==> src/rtl/spi_reg_burst_master.sv <==
// spi_reg_burst_master: SPI master for sensor register access with programmable SCLK divider
// and auto-incrementing multi-word burst reads/writes behind a start/busy/done handshake.
module spi_reg_burst_master #(
    parameter int ADDR_W  = 7,
    parameter int DATA_W  = 8,
    parameter int CLK_DIV = 1,
    parameter int BURST_W = 2
) (
    input  logic               FSM_clk,
    input  logic               rst_n,
    input  logic               start,
    input  logic               rw,
    input  logic [ADDR_W-1:0]  reg_addr,
    input  logic [BURST_W-1:0] burst_len_m1,
    input  logic [DATA_W-1:0]  wr_data,
    output logic               wr_req,
    output logic [DATA_W-1:0]  rd_data,
    output logic               rd_valid,
    output logic               busy,
    output logic               done,
    output logic               SPI_CLK,
    output logic               SPI_IN,
    input  logic               SPI_OUT,
    output logic               SPI_EN,
    output logic [2:0]         state
);
    localparam int DIV_W = $clog2(CLK_DIV + 1);
    localparam int CNT_W = $clog2((ADDR_W > DATA_W ? ADDR_W : DATA_W) + 1);
    localparam logic [DIV_W-1:0] DIV_LAST = DIV_W'(CLK_DIV - 1);
    localparam logic [DIV_W-1:0] DIV_PRE = DIV_W'(CLK_DIV > 1 ? CLK_DIV - 2 : 0);
    localparam logic [CNT_W-1:0] ADDR_LAST = CNT_W'(ADDR_W - 1);
    localparam logic [CNT_W-1:0] DATA_LAST = CNT_W'(DATA_W - 1);

    typedef enum logic [2:0] {IDLE = 3'd0, CMD, ADDR, WDATA, RDATA, FINISH} state_t;

    state_t             r_state;
    logic [DIV_W-1:0]   r_div;
    logic               r_phase;
    logic [CNT_W-1:0]   r_cnt;
    logic [BURST_W-1:0] r_words;
    logic               r_rw;
    logic [ADDR_W-1:0]  r_addr;
    logic [DATA_W-1:0]  r_wdata;
    logic [DATA_W-2:0]  r_rdsh;

    logic              w_half_end, w_rise, w_bit_end, w_pre_last, w_word_end, w_wr_next;
    logic [DATA_W-1:0] w_rd_word;

    assign state      = r_state;
    assign w_half_end = r_div == DIV_LAST;
    assign w_rise     = w_half_end && !r_phase;
    assign w_bit_end  = w_half_end && r_phase;
    // true one cycle before the last high-phase cycle of the current bit
    assign w_pre_last = (CLK_DIV == 1) ? w_rise : (r_phase && r_div == DIV_PRE);
    assign w_word_end = r_cnt == DATA_LAST;
    assign w_wr_next  = (r_state == ADDR && r_cnt == ADDR_LAST && r_rw) ||
                        (r_state == WDATA && w_word_end && r_words != '0);
    assign w_rd_word  = {r_rdsh, SPI_OUT};

    always_ff @(posedge FSM_clk) begin
        if (!rst_n) begin
            r_state  <= IDLE;
            r_div    <= '0;
            r_phase  <= 1'b0;
            r_cnt    <= '0;
            r_words  <= '0;
            r_rw     <= 1'b0;
            r_addr   <= '0;
            r_wdata  <= '0;
            r_rdsh   <= '0;
            wr_req   <= 1'b0;
            rd_data  <= '0;
            rd_valid <= 1'b0;
            busy     <= 1'b0;
            done     <= 1'b0;
            SPI_CLK  <= 1'b0;
            SPI_IN   <= 1'b0;
            SPI_EN   <= 1'b0;
        end else begin
            done     <= 1'b0;
            rd_valid <= 1'b0;
            wr_req   <= 1'b0;
            case (r_state)
                IDLE: if (start) begin
                    r_state <= CMD;
                    r_rw    <= rw;
                    r_addr  <= reg_addr;
                    r_words <= burst_len_m1;
                    r_div   <= '0;
                    r_phase <= 1'b0;
                    r_cnt   <= '0;
                    busy    <= 1'b1;
                    SPI_EN  <= 1'b1;
                    SPI_CLK <= 1'b0;
                    SPI_IN  <= rw;
                end
                CMD, ADDR, WDATA, RDATA: begin
                    wr_req <= w_pre_last && w_wr_next;
                    r_div  <= w_half_end ? '0 : r_div + 1'b1;
                    if (w_rise) begin
                        r_phase <= 1'b1;
                        SPI_CLK <= 1'b1;
                        if (r_state == RDATA) begin
                            r_rdsh <= w_rd_word[DATA_W-2:0];
                            if (w_word_end) begin
                                rd_data  <= w_rd_word;
                                rd_valid <= 1'b1;
                            end
                        end
                    end else if (w_bit_end) begin
                        r_phase <= 1'b0;
                        SPI_CLK <= 1'b0;
                        r_cnt   <= r_cnt + 1'b1;
                        if (r_state == CMD) begin
                            r_state <= ADDR;
                            r_cnt   <= '0;
                            SPI_IN  <= r_addr[ADDR_W-1];
                            r_addr  <= r_addr << 1;
                        end else if (r_state == ADDR) begin
                            if (r_cnt == ADDR_LAST) begin
                                r_state <= r_rw ? WDATA : RDATA;
                                r_cnt   <= '0;
                                SPI_IN  <= r_rw & wr_data[DATA_W-1];
                                r_wdata <= wr_data << 1;
                            end else begin
                                SPI_IN <= r_addr[ADDR_W-1];
                                r_addr <= r_addr << 1;
                            end
                        end else if (w_word_end) begin
                            r_cnt <= '0;
                            if (r_words == '0) begin
                                r_state <= FINISH;
                                SPI_IN  <= 1'b0;
                            end else begin
                                r_words <= r_words - 1'b1;
                                SPI_IN  <= (r_state == WDATA) & wr_data[DATA_W-1];
                                r_wdata <= wr_data << 1;
                            end
                        end else begin
                            SPI_IN  <= (r_state == WDATA) & r_wdata[DATA_W-1];
                            r_wdata <= r_wdata << 1;
                        end
                    end
                end
                FINISH: begin
                    r_div <= r_div + 1'b1;
                    if (w_half_end) begin
                        r_state <= IDLE;
                        SPI_EN  <= 1'b0;
                        busy    <= 1'b0;
                        done    <= 1'b1;
                    end
                end
                default: r_state <= IDLE;
            endcase
        end
    end
endmodule

==> config.mk <==
export PLATFORM = ihp-sg13g2
export DESIGN_NAME = spi_reg_burst_master
export DESIGN_NICKNAME = d
export VERILOG_FILES = /design/src/rtl/spi_reg_burst_master.sv
export SDC_FILE = /design/constraint.sdc
export NUM_CORES = 1
export LEC_CHECK = 0
export BUFFER_PORTS_ARGS = -buffer_cell sg13g2_buf_4
export CAP_MARGIN = 0
export CORE_ASPECT_RATIO = 1.5
export CORE_UTILIZATION = 52
export DETAILED_ROUTE_END_ITERATION = 7
export GPL_TIMING_DRIVEN = 0
export PLACE_DENSITY = 0.86
export SYNTH_ARGS = -nofsm -noshare
export SYNTH_HDL_FRONTEND = slang
export SYNTH_SLANG_ARGS = --single-unit
==> constraint.sdc <==
create_clock -name FSM_clk -period 1.3 [get_ports FSM_clk]
set_clock_uncertainty 0.1 [all_clocks]
set_input_delay 0.13 -clock FSM_clk [delete_from_list [all_inputs] [get_ports FSM_clk]]
set_output_delay 0.13 -clock FSM_clk [all_outputs]
set_load 0.05 [all_outputs]
# After elaboration in Yosys (flattened, before gate mapping)
# Cells that the tools add are included.
# totals
word_cells	135
out_inout_bits	18
reg_bits	47
input_bits	22
# classes
muxes	58
reduce_logical	30
add_sub_neg	3
n_eq_ne	23
n_bitwise	6
# ops
operator	count
2-to-1 mux 7 bit	6
2-to-1 mux 8 bit	4
2-to-1 mux 3 bit	10
2-to-1 mux 4 bit	7
2-to-1 mux 1 bit	16
!= test 2 bit, second input constant	8
2-to-1 mux 2 bit	7
case mux 7 bit (2 select lines)	1
!= test 3 bit, second input constant	4
!= test 4 bit, second input constant	3
AND reduction 4 bit	3
AND reduction 6 bit	2
case mux 3 bit (3 select lines)	1
AND reduction 3 bit	3
== test 4 x 3 -> 1 bit, second input constant	2
case mux 4 bit (2 select lines)	1
AND reduction 2 bit	4
AND reduction 8 bit	1
logical AND 1 bit	7
AND reduction 7 bit	1
== test 3 x 2 -> 1 bit, second input constant	2
== test 3 bit, second input constant	2
case mux 1 bit (2 select lines)	3
nonzero test 2 bit	3
other kinds (15)	19

# Longest topological paths before layout
# Gate-level depths: netlist (run 1).
# depth
word_depth	9
mapped_depth	8
ltp_nobuf	5

# Least setup slack after synthesis (run 1)
# No wires, ideal clock.
# synth_path
kind	reg2reg
start	register r_phase
end	register r_addr[0]
synth_period_minus_slack_ns	1.522
slack_ns	-0.222
n_path_buf	2
arrival_time_ns	1.296
stages_incl_launch_ff	8
t_required_ns	1.074
setup_ns	0.126
cell_sequence	dfrbpq_1 -> buf_16 -> nor2b_2 -> nand3_1 -> a221oi_1 -> buf_2 -> nand3_1 -> a21oi_1
# synth_via
elab_chain_cells	4
elab_cells_between_ends	6
cone_classes	2 x eq/ne; 4 x reduce/logical
# synth_rtl
item	line_no	rtl
start: declaration	38	logic r_phase;
start signal: assignment	64	r_phase <= 1'b0;
start signal: assignment	90	r_phase <= 1'b0;
start signal: assignment	101	r_phase <= 1'b1;
zero test 1 bit	51	assign w_rise = w_half_end && !r_phase;
logical AND 1 bit	51	
!= test 2 bit (no line)	--	
AND reduction 6 bit (no line) *	--	
end signal: assignment	87	r_addr <= reg_addr;
end signal: assignment	118	r_addr <= r_addr << 1;
end signal: assignment	127	r_addr <= r_addr << 1;
end: declaration	42	logic [ADDR_W-1:0] r_addr;
# Every way passes the cells marked *; elsewhere a longest branch is shown, timed or not.
# A chain may end at the register's enable or synchronous reset.

# Worst setup path after layout (run 1)
# layout_path
start	register r_state[2], in the netlist state[2]
end	register r_addr[5]
# layout_via
elab_chain_cells	5
elab_cells_between_ends	17
cone_classes	9 x eq/ne; 4 x mux; 4 x reduce/logical
# layout_rtl
item	line_no	rtl
start: declaration	36	state_t r_state;
start signal: assignment	121	r_state <= r_rw ? WDATA : RDATA;
== test 3 x 1 -> 1 bit	83, 114	
2-to-1 mux 7 bit	114	if (r_state == CMD) begin
2-to-1 mux 7 bit	110	end else if (w_bit_end) begin
2-to-1 mux 7 bit	100	if (w_rise) begin
case mux 7 bit (2 select lines)	83	case (r_state)
# Several ways; a longest one is shown, not always the timed one. The select of a mux whose other input is x is not followed.

==> flow_summary.toml, run 1 <==
[die]
fp.coreArea_um2 = 8872
die_h_um = 153.2
die_area_um2 = 17440
die_x_um = 113.8
start_util_pct = 54.60
core.rowCount = 30
ios = 40
taps = 0

[synthesis]
netlist_area_um2 = 4844
synth-compound-area-share_pct = 12.47
synth_comb_area_leader = "simple AND/OR/NAND/NOR gates"
yosys_most_used_dff = "dfrbpq_1"
synth_simple_gate_area_share_pct = 27.64
yosys.area.top_type = "dfrbpq_1"
synth_mux_area_share_pct = 7.866
synth_xor_area_share_pct = 0
avgSynthCellArea_um2 = 15.78
synthCells = 307
ys_types = 30
ys_seq_area_share_pct = 46.52
synth_top_area_share_pct = 46.52
synth_warnings = 1
synth-seq-cells = 46
ys_top_cells_by_area = "dfrbpq_1 47%, mux2_1 7.9%, nand2_1 5.7%, a21oi_1 5.1%, nand2b_1 4.5%"

[worst_setup_path]
r2r_slack_ns = -0.16
path_class = "flip-flop to flip-flop"
crit_path_end_kind = "flip-flop"
cp.required_ns = 1.31
cp_max_fo = 8
critPathLaunchType = "flip-flop"
startpoint = "state[2]"
r2r-start = "state[2]"
arrival_ns = 1.46

[global_route]
grt_pass1_wl_mm = 17.45
grtUsageTotal_pct = 9.072
gr-total-overflow = 0
grt_pass1_vias = 2675
grt_max_degree = 9
antenna_found_initial = 0

[hold_path]
holdCritPathClass = "input pin to flip-flop"
hp-start = "start"

[pwr]
switching_share_pct = 29.57
powerDensity_nw_per_um2 = 692.6
clkPwrFrac_pct = 13.1
p_sw_w = 0.001415
power_w = 0.004783
irDropWorstVdd_v = 0.01165
leakage_nw = 176.7
combPwrFrac_pct = 40.6
seqPwrFrac_pct = 46.3
internal_power_w = 0.003368

[placement]
place_area_um2 = 5866
routabilityCongestion = 0.4655
port_buffers = 38
hpwl_mm = 7.592

[route]
drt-metal2-wl_mm = 6.670
wl_metal3_mm = 4.136
ant_nets = 0
viasPerCell = 6.084
drtIter0Drc = 408
wire_per_inst_um = 26.09
drc = 0
metal4_length_mm = 1.975
dr_total_vias = 2981
drt_first_pass_iters = 5
routed_wl_mm = 12.79

[clock_network]
numCtsBuffers = 9
cts.clk_slew.worst_paths_ns = 0.05
cts_tree = "done"
root_buffer = "buf_4"
htree_num_levels = 3
clock_sinks = 46
clk_latency_ns = 0.24
clk_path_buf_depth = 2

[status]
status = "finished, violations left"
failed_checks = "setup timing"

[final_layout]
area_delta_synth_final_pct = 42.55
drive_gt1_share_pct = 23.88
design_area_um2 = 6906
final_common_cell = "buf_1"
diodes = 0
layout.nets = 508
final_cell_mix = "74 x buf_1, 48 x buf_4, 46 x tiehi"

[timing]
rsz0062_at_grt = "true"
finalMaxSlewViolations = 0
worst_slack_ns = -0.1554
layout_worst_path_cycle_share_pct = 112.0
tightest_slew_ns = 0.2750
slew_headroom_pct = 89.03
max_freq_ghz = 0.6871
drv_fanout = 0
setup_viol = 13
fin_crit_ns = 1.455
hold_violations = 0

[job]
drv_cap = 0
## stage by stage
stage / hold WS [ns] / setup slack, ns / TNS, ns / util (%) / cells
finish: 0.03604 / -0.1554 / -1.156 / 77.83 / 490
global route: 0.03556 / -0.2055 / -2.389 / 77.83 / 490
CTS: 0.01816 / -0.01455 / -0.02584 / 72.99 / 461
detailed placement: 0.1899 / -0.5390 / -8.706 / 66.11 / 408
global placement: 0.1829 / -0.1978 / -2.522 / 64.64 / 390
floorplan: 0.1318 / -0.07492 / -0.4384 / - / 352
## metal layers
metal	vias to the layer above	track usage [%]	part of all wire, %
Metal1	1427	-	-
Metal2	1319	25.64	52
Metal3	233	11.21	32
Metal4	2	0.9232	15
Metal5	-	0	0.023
## layout make-up
cell class / count / area (um^2)
Clock inverter: 2 / 10.89
Buffer: 18 / 194.1
Clock buffer: 13 / 159.7
Fill cell: 365 / 1967
Inverter: 7 / 43.55
Multi-Input combinational cell: 231 / 2426
Timing Repair Buffer: 127 / 1468
Tie cell: 46 / 333.8
Sequential cell: 46 / 2270
## kinds of logic after synthesis
kind of cell,Yosys count
AND/OR/NAND/NOR,148
AO/OA/AOI/OAI,62
flip-flops,46
buffers and inverters,29
multiplexers,21
other,1
## critical path, stage by stage (launching register included)
cell and delay [ns]:
dfrbpq_2 0.23, buf_8 0.09, nand3b_1 0.08, a21o_1 0.15, a221oi_1 0.28, buf_2 0.16, buf_8 0.08, nand2_1 0.07
a21oi_2 0.08
## what timing repair did
| action | 4_1_cts | 5_1_grt |
|---|---|---|
| endpoints found under the hold margin | 4 | 0 |
| setup buffers | 37 | 31 |
| setup endpoints to repair | 41 | 36 |
| gates resized for setup | 40 | 41 |
| pin swaps | 13 | 34 |
| hold buffers | 5 | 0 |
## flip-flops by register name (all words and copies together), names as in the netlist
register,cells
done,1
r_div,1
SPI_IN,1
r_rw,1
r_words,2
r_phase,1
SPI_EN,1
rd_data,8
r_rdsh,7
r_wdata,7
rd_valid,1
r_cnt,4
r_addr,7
state,3
wr_req,1
## power by group through the flow
stage	logic (W)	registers [W]	clock network, W
2_1_floorplan	0.000854	0.00229	0
3_3_place_gp	0.00121	0.00222	0
3_5_place_dp	0.00128	0.00223	0
4_1_cts	0.00154	0.00220	0.000630
5_1_grt	0.00206	0.00222	0.000685
6_report	0.00194	0.00221	0.000628
## cells in the mapped netlist, drive strengths merged, types with 9 or more instances
library cell and instances:
nand2 38, nand4 14, nor3 11, dfrbpq 46
and2 13, nand3 15, nor2b 9, buf 22
nor2 11, nand2b 24, a21oi 27, mux2 21
o21ai 21
## final timing paths
kind | endpoint | cells after the start
worst min register to register | r_wdata[5] | 2
worst max-delay path | r_addr[5] | 8
worst max register to register | r_addr[5] | 8
worst min-delay path | SPI_EN | 3
Power figures use the tool's default switching activity.
==> run 2: changes to the inputs <==
--- a/config.mk
+++ b/config.mk
@@ -5,6 +5,7 @@
 export SDC_FILE = /design/constraint.sdc
 export NUM_CORES = 1
 export LEC_CHECK = 0
+export ABC_AREA = 1
 export BUFFER_PORTS_ARGS = -buffer_cell sg13g2_buf_4
 export CAP_MARGIN = 0
 export CORE_ASPECT_RATIO = 1.5
==> flow_summary.toml, run 2 <==
[status]
status = "finished, violations left"
failed_checks = "setup timing"

[job]
drv_cap = 0

[clock_network]
numCtsBuffers = 9
root_buffer = "buf_4"
cts.clk_slew.worst_paths_ns = 0.06
clk_path_buf_depth = 2
htree_num_levels = 3
clock_sinks = 46
cts_tree = "done"
clk_latency_ns = 0.24

[worst_setup_path]
cp_max_fo = 6
reg2reg_depth = 11
critPathLaunchType = "flip-flop"
r2r-end = "r_wdata[7]"
crit_path_end_kind = "flip-flop"
r2r_slack_ns = -0.11
path_delay_family = "simple AND/OR/NAND/NOR gates"
path_buf_inv = 5
r2r-start = "state[0]"
slowest_delay_ns = 0.21
cp.required_ns = 1.33
critPathSlowestCell = "dfrbpq_2"
arrival_ns = 1.44
path_class = "flip-flop to flip-flop"
path_cells = "buf_8 -> nand3_1 -> nand2_2 -> inv_4 -> nand2_2 -> nand3_1 -> buf_4 -> buf_8 -> buf_2 -> a21oi_2 -> nor2_2"

[global_route]
gr-total-overflow = 0
grt_pass1_vias = 2422
use_metal4_pct = 0.2335
grt.metal3_usage_pct = 10.76
grt_pass1_wl_mm = 14.59
grt_max_degree = 9
grtUsageTotal_pct = 7.956
top_usage_layer = "Metal2"
antenna_found_initial = 0
gr-usage-metal2_pct = 22.42

[die]
taps = 0
core.rowCount = 29
die_area_um2 = 16620
fp.coreArea_um2 = 8314
die_x_um = 111.3
start_util_pct = 54.56
ios = 40
die_h_um = 149.4

[timing]
finalMaxSlewViolations = 0
hold_violations = 0
fin_crit_ns = 1.414
tightest_slew_ns = 0.2021
worst_slack_ns = -0.1143
layout_worst_path_cycle_share_pct = 108.8
setup_viol = 22
max_freq_ghz = 0.7071
slew_headroom_pct = 91.94
tns_ns = -1.265
rsz0062_at_grt = "true"
drv_fanout = 0

[route]
viasPerCell = 5.544
wl_metal3_mm = 3.985
drtIter0Drc = 236
ant_nets = 0
routed_wl_mm = 11.06
drt-metal2-wl_mm = 5.947
wire_per_inst_um = 22.21
drt_first_pass_iters = 4
dr_total_vias = 2761
metal4_length_mm = 1.124
drc = 0

[hold_path]
holdPathEnd = "rd_data[7]"
hold_depth = 3
hp-start = "rst_n"
holdCritPathClass = "input pin to flip-flop"

[final_layout]
final_cell_mix = "60 x buf_1, 50 x buf_4, 46 x tiehi, 46 x nand2_1, 41 x dfrbpq_1"
multiInputGateArea_um2 = 2110
final_common_cell = "buf_1"
area_delta_synth_final_pct = 46.04
design_area_um2 = 6624
fillerInstances = 329
layout.nets = 515
drive_gt1_share_pct = 26.91
ff_latch_area_um2 = 2263
top_register = "rd_data"
diodes = 0
largest_register_ffs = 8

[synthesis]
synthCells = 327
synth_top_area_share_pct = 49.68
netlist_area_um2 = 4536
synth-seq-cells = 46
synth_warnings = 1
avgSynthCellArea_um2 = 13.87
yosysMostFrequentCell = "nand2_1"
yosys_most_used_dff = "dfrbpq_1"
ys_seq_area_share_pct = 49.68
yosys.area.top_type = "dfrbpq_1"
synth_common_cells = "57 x nand2_1, 47 x nor2_1, 46 x dfrbpq_1"
ys_types = 22
ys_top_cells_by_area = "dfrbpq_1 50%, nand2_1 9.1%, a21oi_1 8.2%, nor2_1 7.5%, o21ai_1 5.2%"

[pwr]
irDropWorstVdd_v = 0.008986
powerDensity_nw_per_um2 = 846.1
leakage_nw = 158.0

[placement]
place_area_um2 = 5499
port_buffers = 38
hpwl_mm = 6.456
routabilityCongestion = 0.4809
[run 2: kinds of logic (layout without fill, tap and decap cells)]
family / after synthesis / in the layout / share of synthesized area (%)
other cells: 1 / 46 / 0.1600
flops: 46 / 46 / 49.68
compound gates: 68 / 68 / 13.64
simple gates: 164 / 164 / 29.52
buf+inv: 48 / 174 / 7.000
[run 2: how the worst max path moves through the flow]
stage,startpoint,depth (start not counted),slack (ns),endpoint
after floorplan,state[0],8,0.03,r_wdata[1]
after global placement,state[2],9,-0.08,r_wdata[1]
after global routing,state[2],12,-0.19,r_addr[3]
after CTS,state[1],10,-0.001,r_wdata[1]
after detailed placement,state[0],11,-0.39,r_wdata[6]
final,state[0],11,-0.11,r_wdata[7]
[run 2: repair_timing]
item | CTS | global route
hold buffers | 1 | 2
resized for setup | 31 | 50
setup endpoints to repair | 37 | 33
cloned | 0 | 0
pin swaps | 12 | 36
setup buffers | 27 | 32
endpoints found under the hold margin | 1 | 1
[run 2: stage by stage]
step	hold WS [ns]	setup WS (ns)	util, %	power [W]	cells
finish	0.02293	-0.1143	79.68	0.005605	498
global route	0.02671	-0.1893	79.68	0.005903	498
CTS	0.006476	-0.001393	72.63	0.004983	465
detailed placement	0.1815	-0.3900	66.15	0.004060	421
global placement	0.1797	-0.08469	65.19	0.003983	410
floorplan	0.1295	0.02993	-	0.003623	372
[run 2: per-layer routing]
layer	vias up	share of wire, %
Metal5	-	0.0090
Metal2	1240	54
Metal1	1369	-
Metal4	2	10
Metal3	150	36
[run 2: final cells by class]
cell class                 count  share of cell area [%]
buffer                        10                   1.726
clock buffer                  14                   2.520
clock inverter                 2                  0.1643
inverter                      38                   3.807
multi-input combinational    232                   31.85
sequential                    46                   34.16
tie                           46                   5.040
timing repair buffer         110                   20.73
[run 2: tightest hold or removal path, stage by stage]
cell,delay [ns]
buf_1,0.10
o21ai_1,0.06
a21oi_1,0.04
[run 2: report_power, final]
| group | total (W) | internal, W | switching [W] |
|---|---|---|---|
| clock | 0.000645 | 0.000303 | 0.000342 |
| combinational | 0.00255 | 0.00118 | 0.00137 |
| sequential | 0.00241 | 0.00229 | 0.000127 |
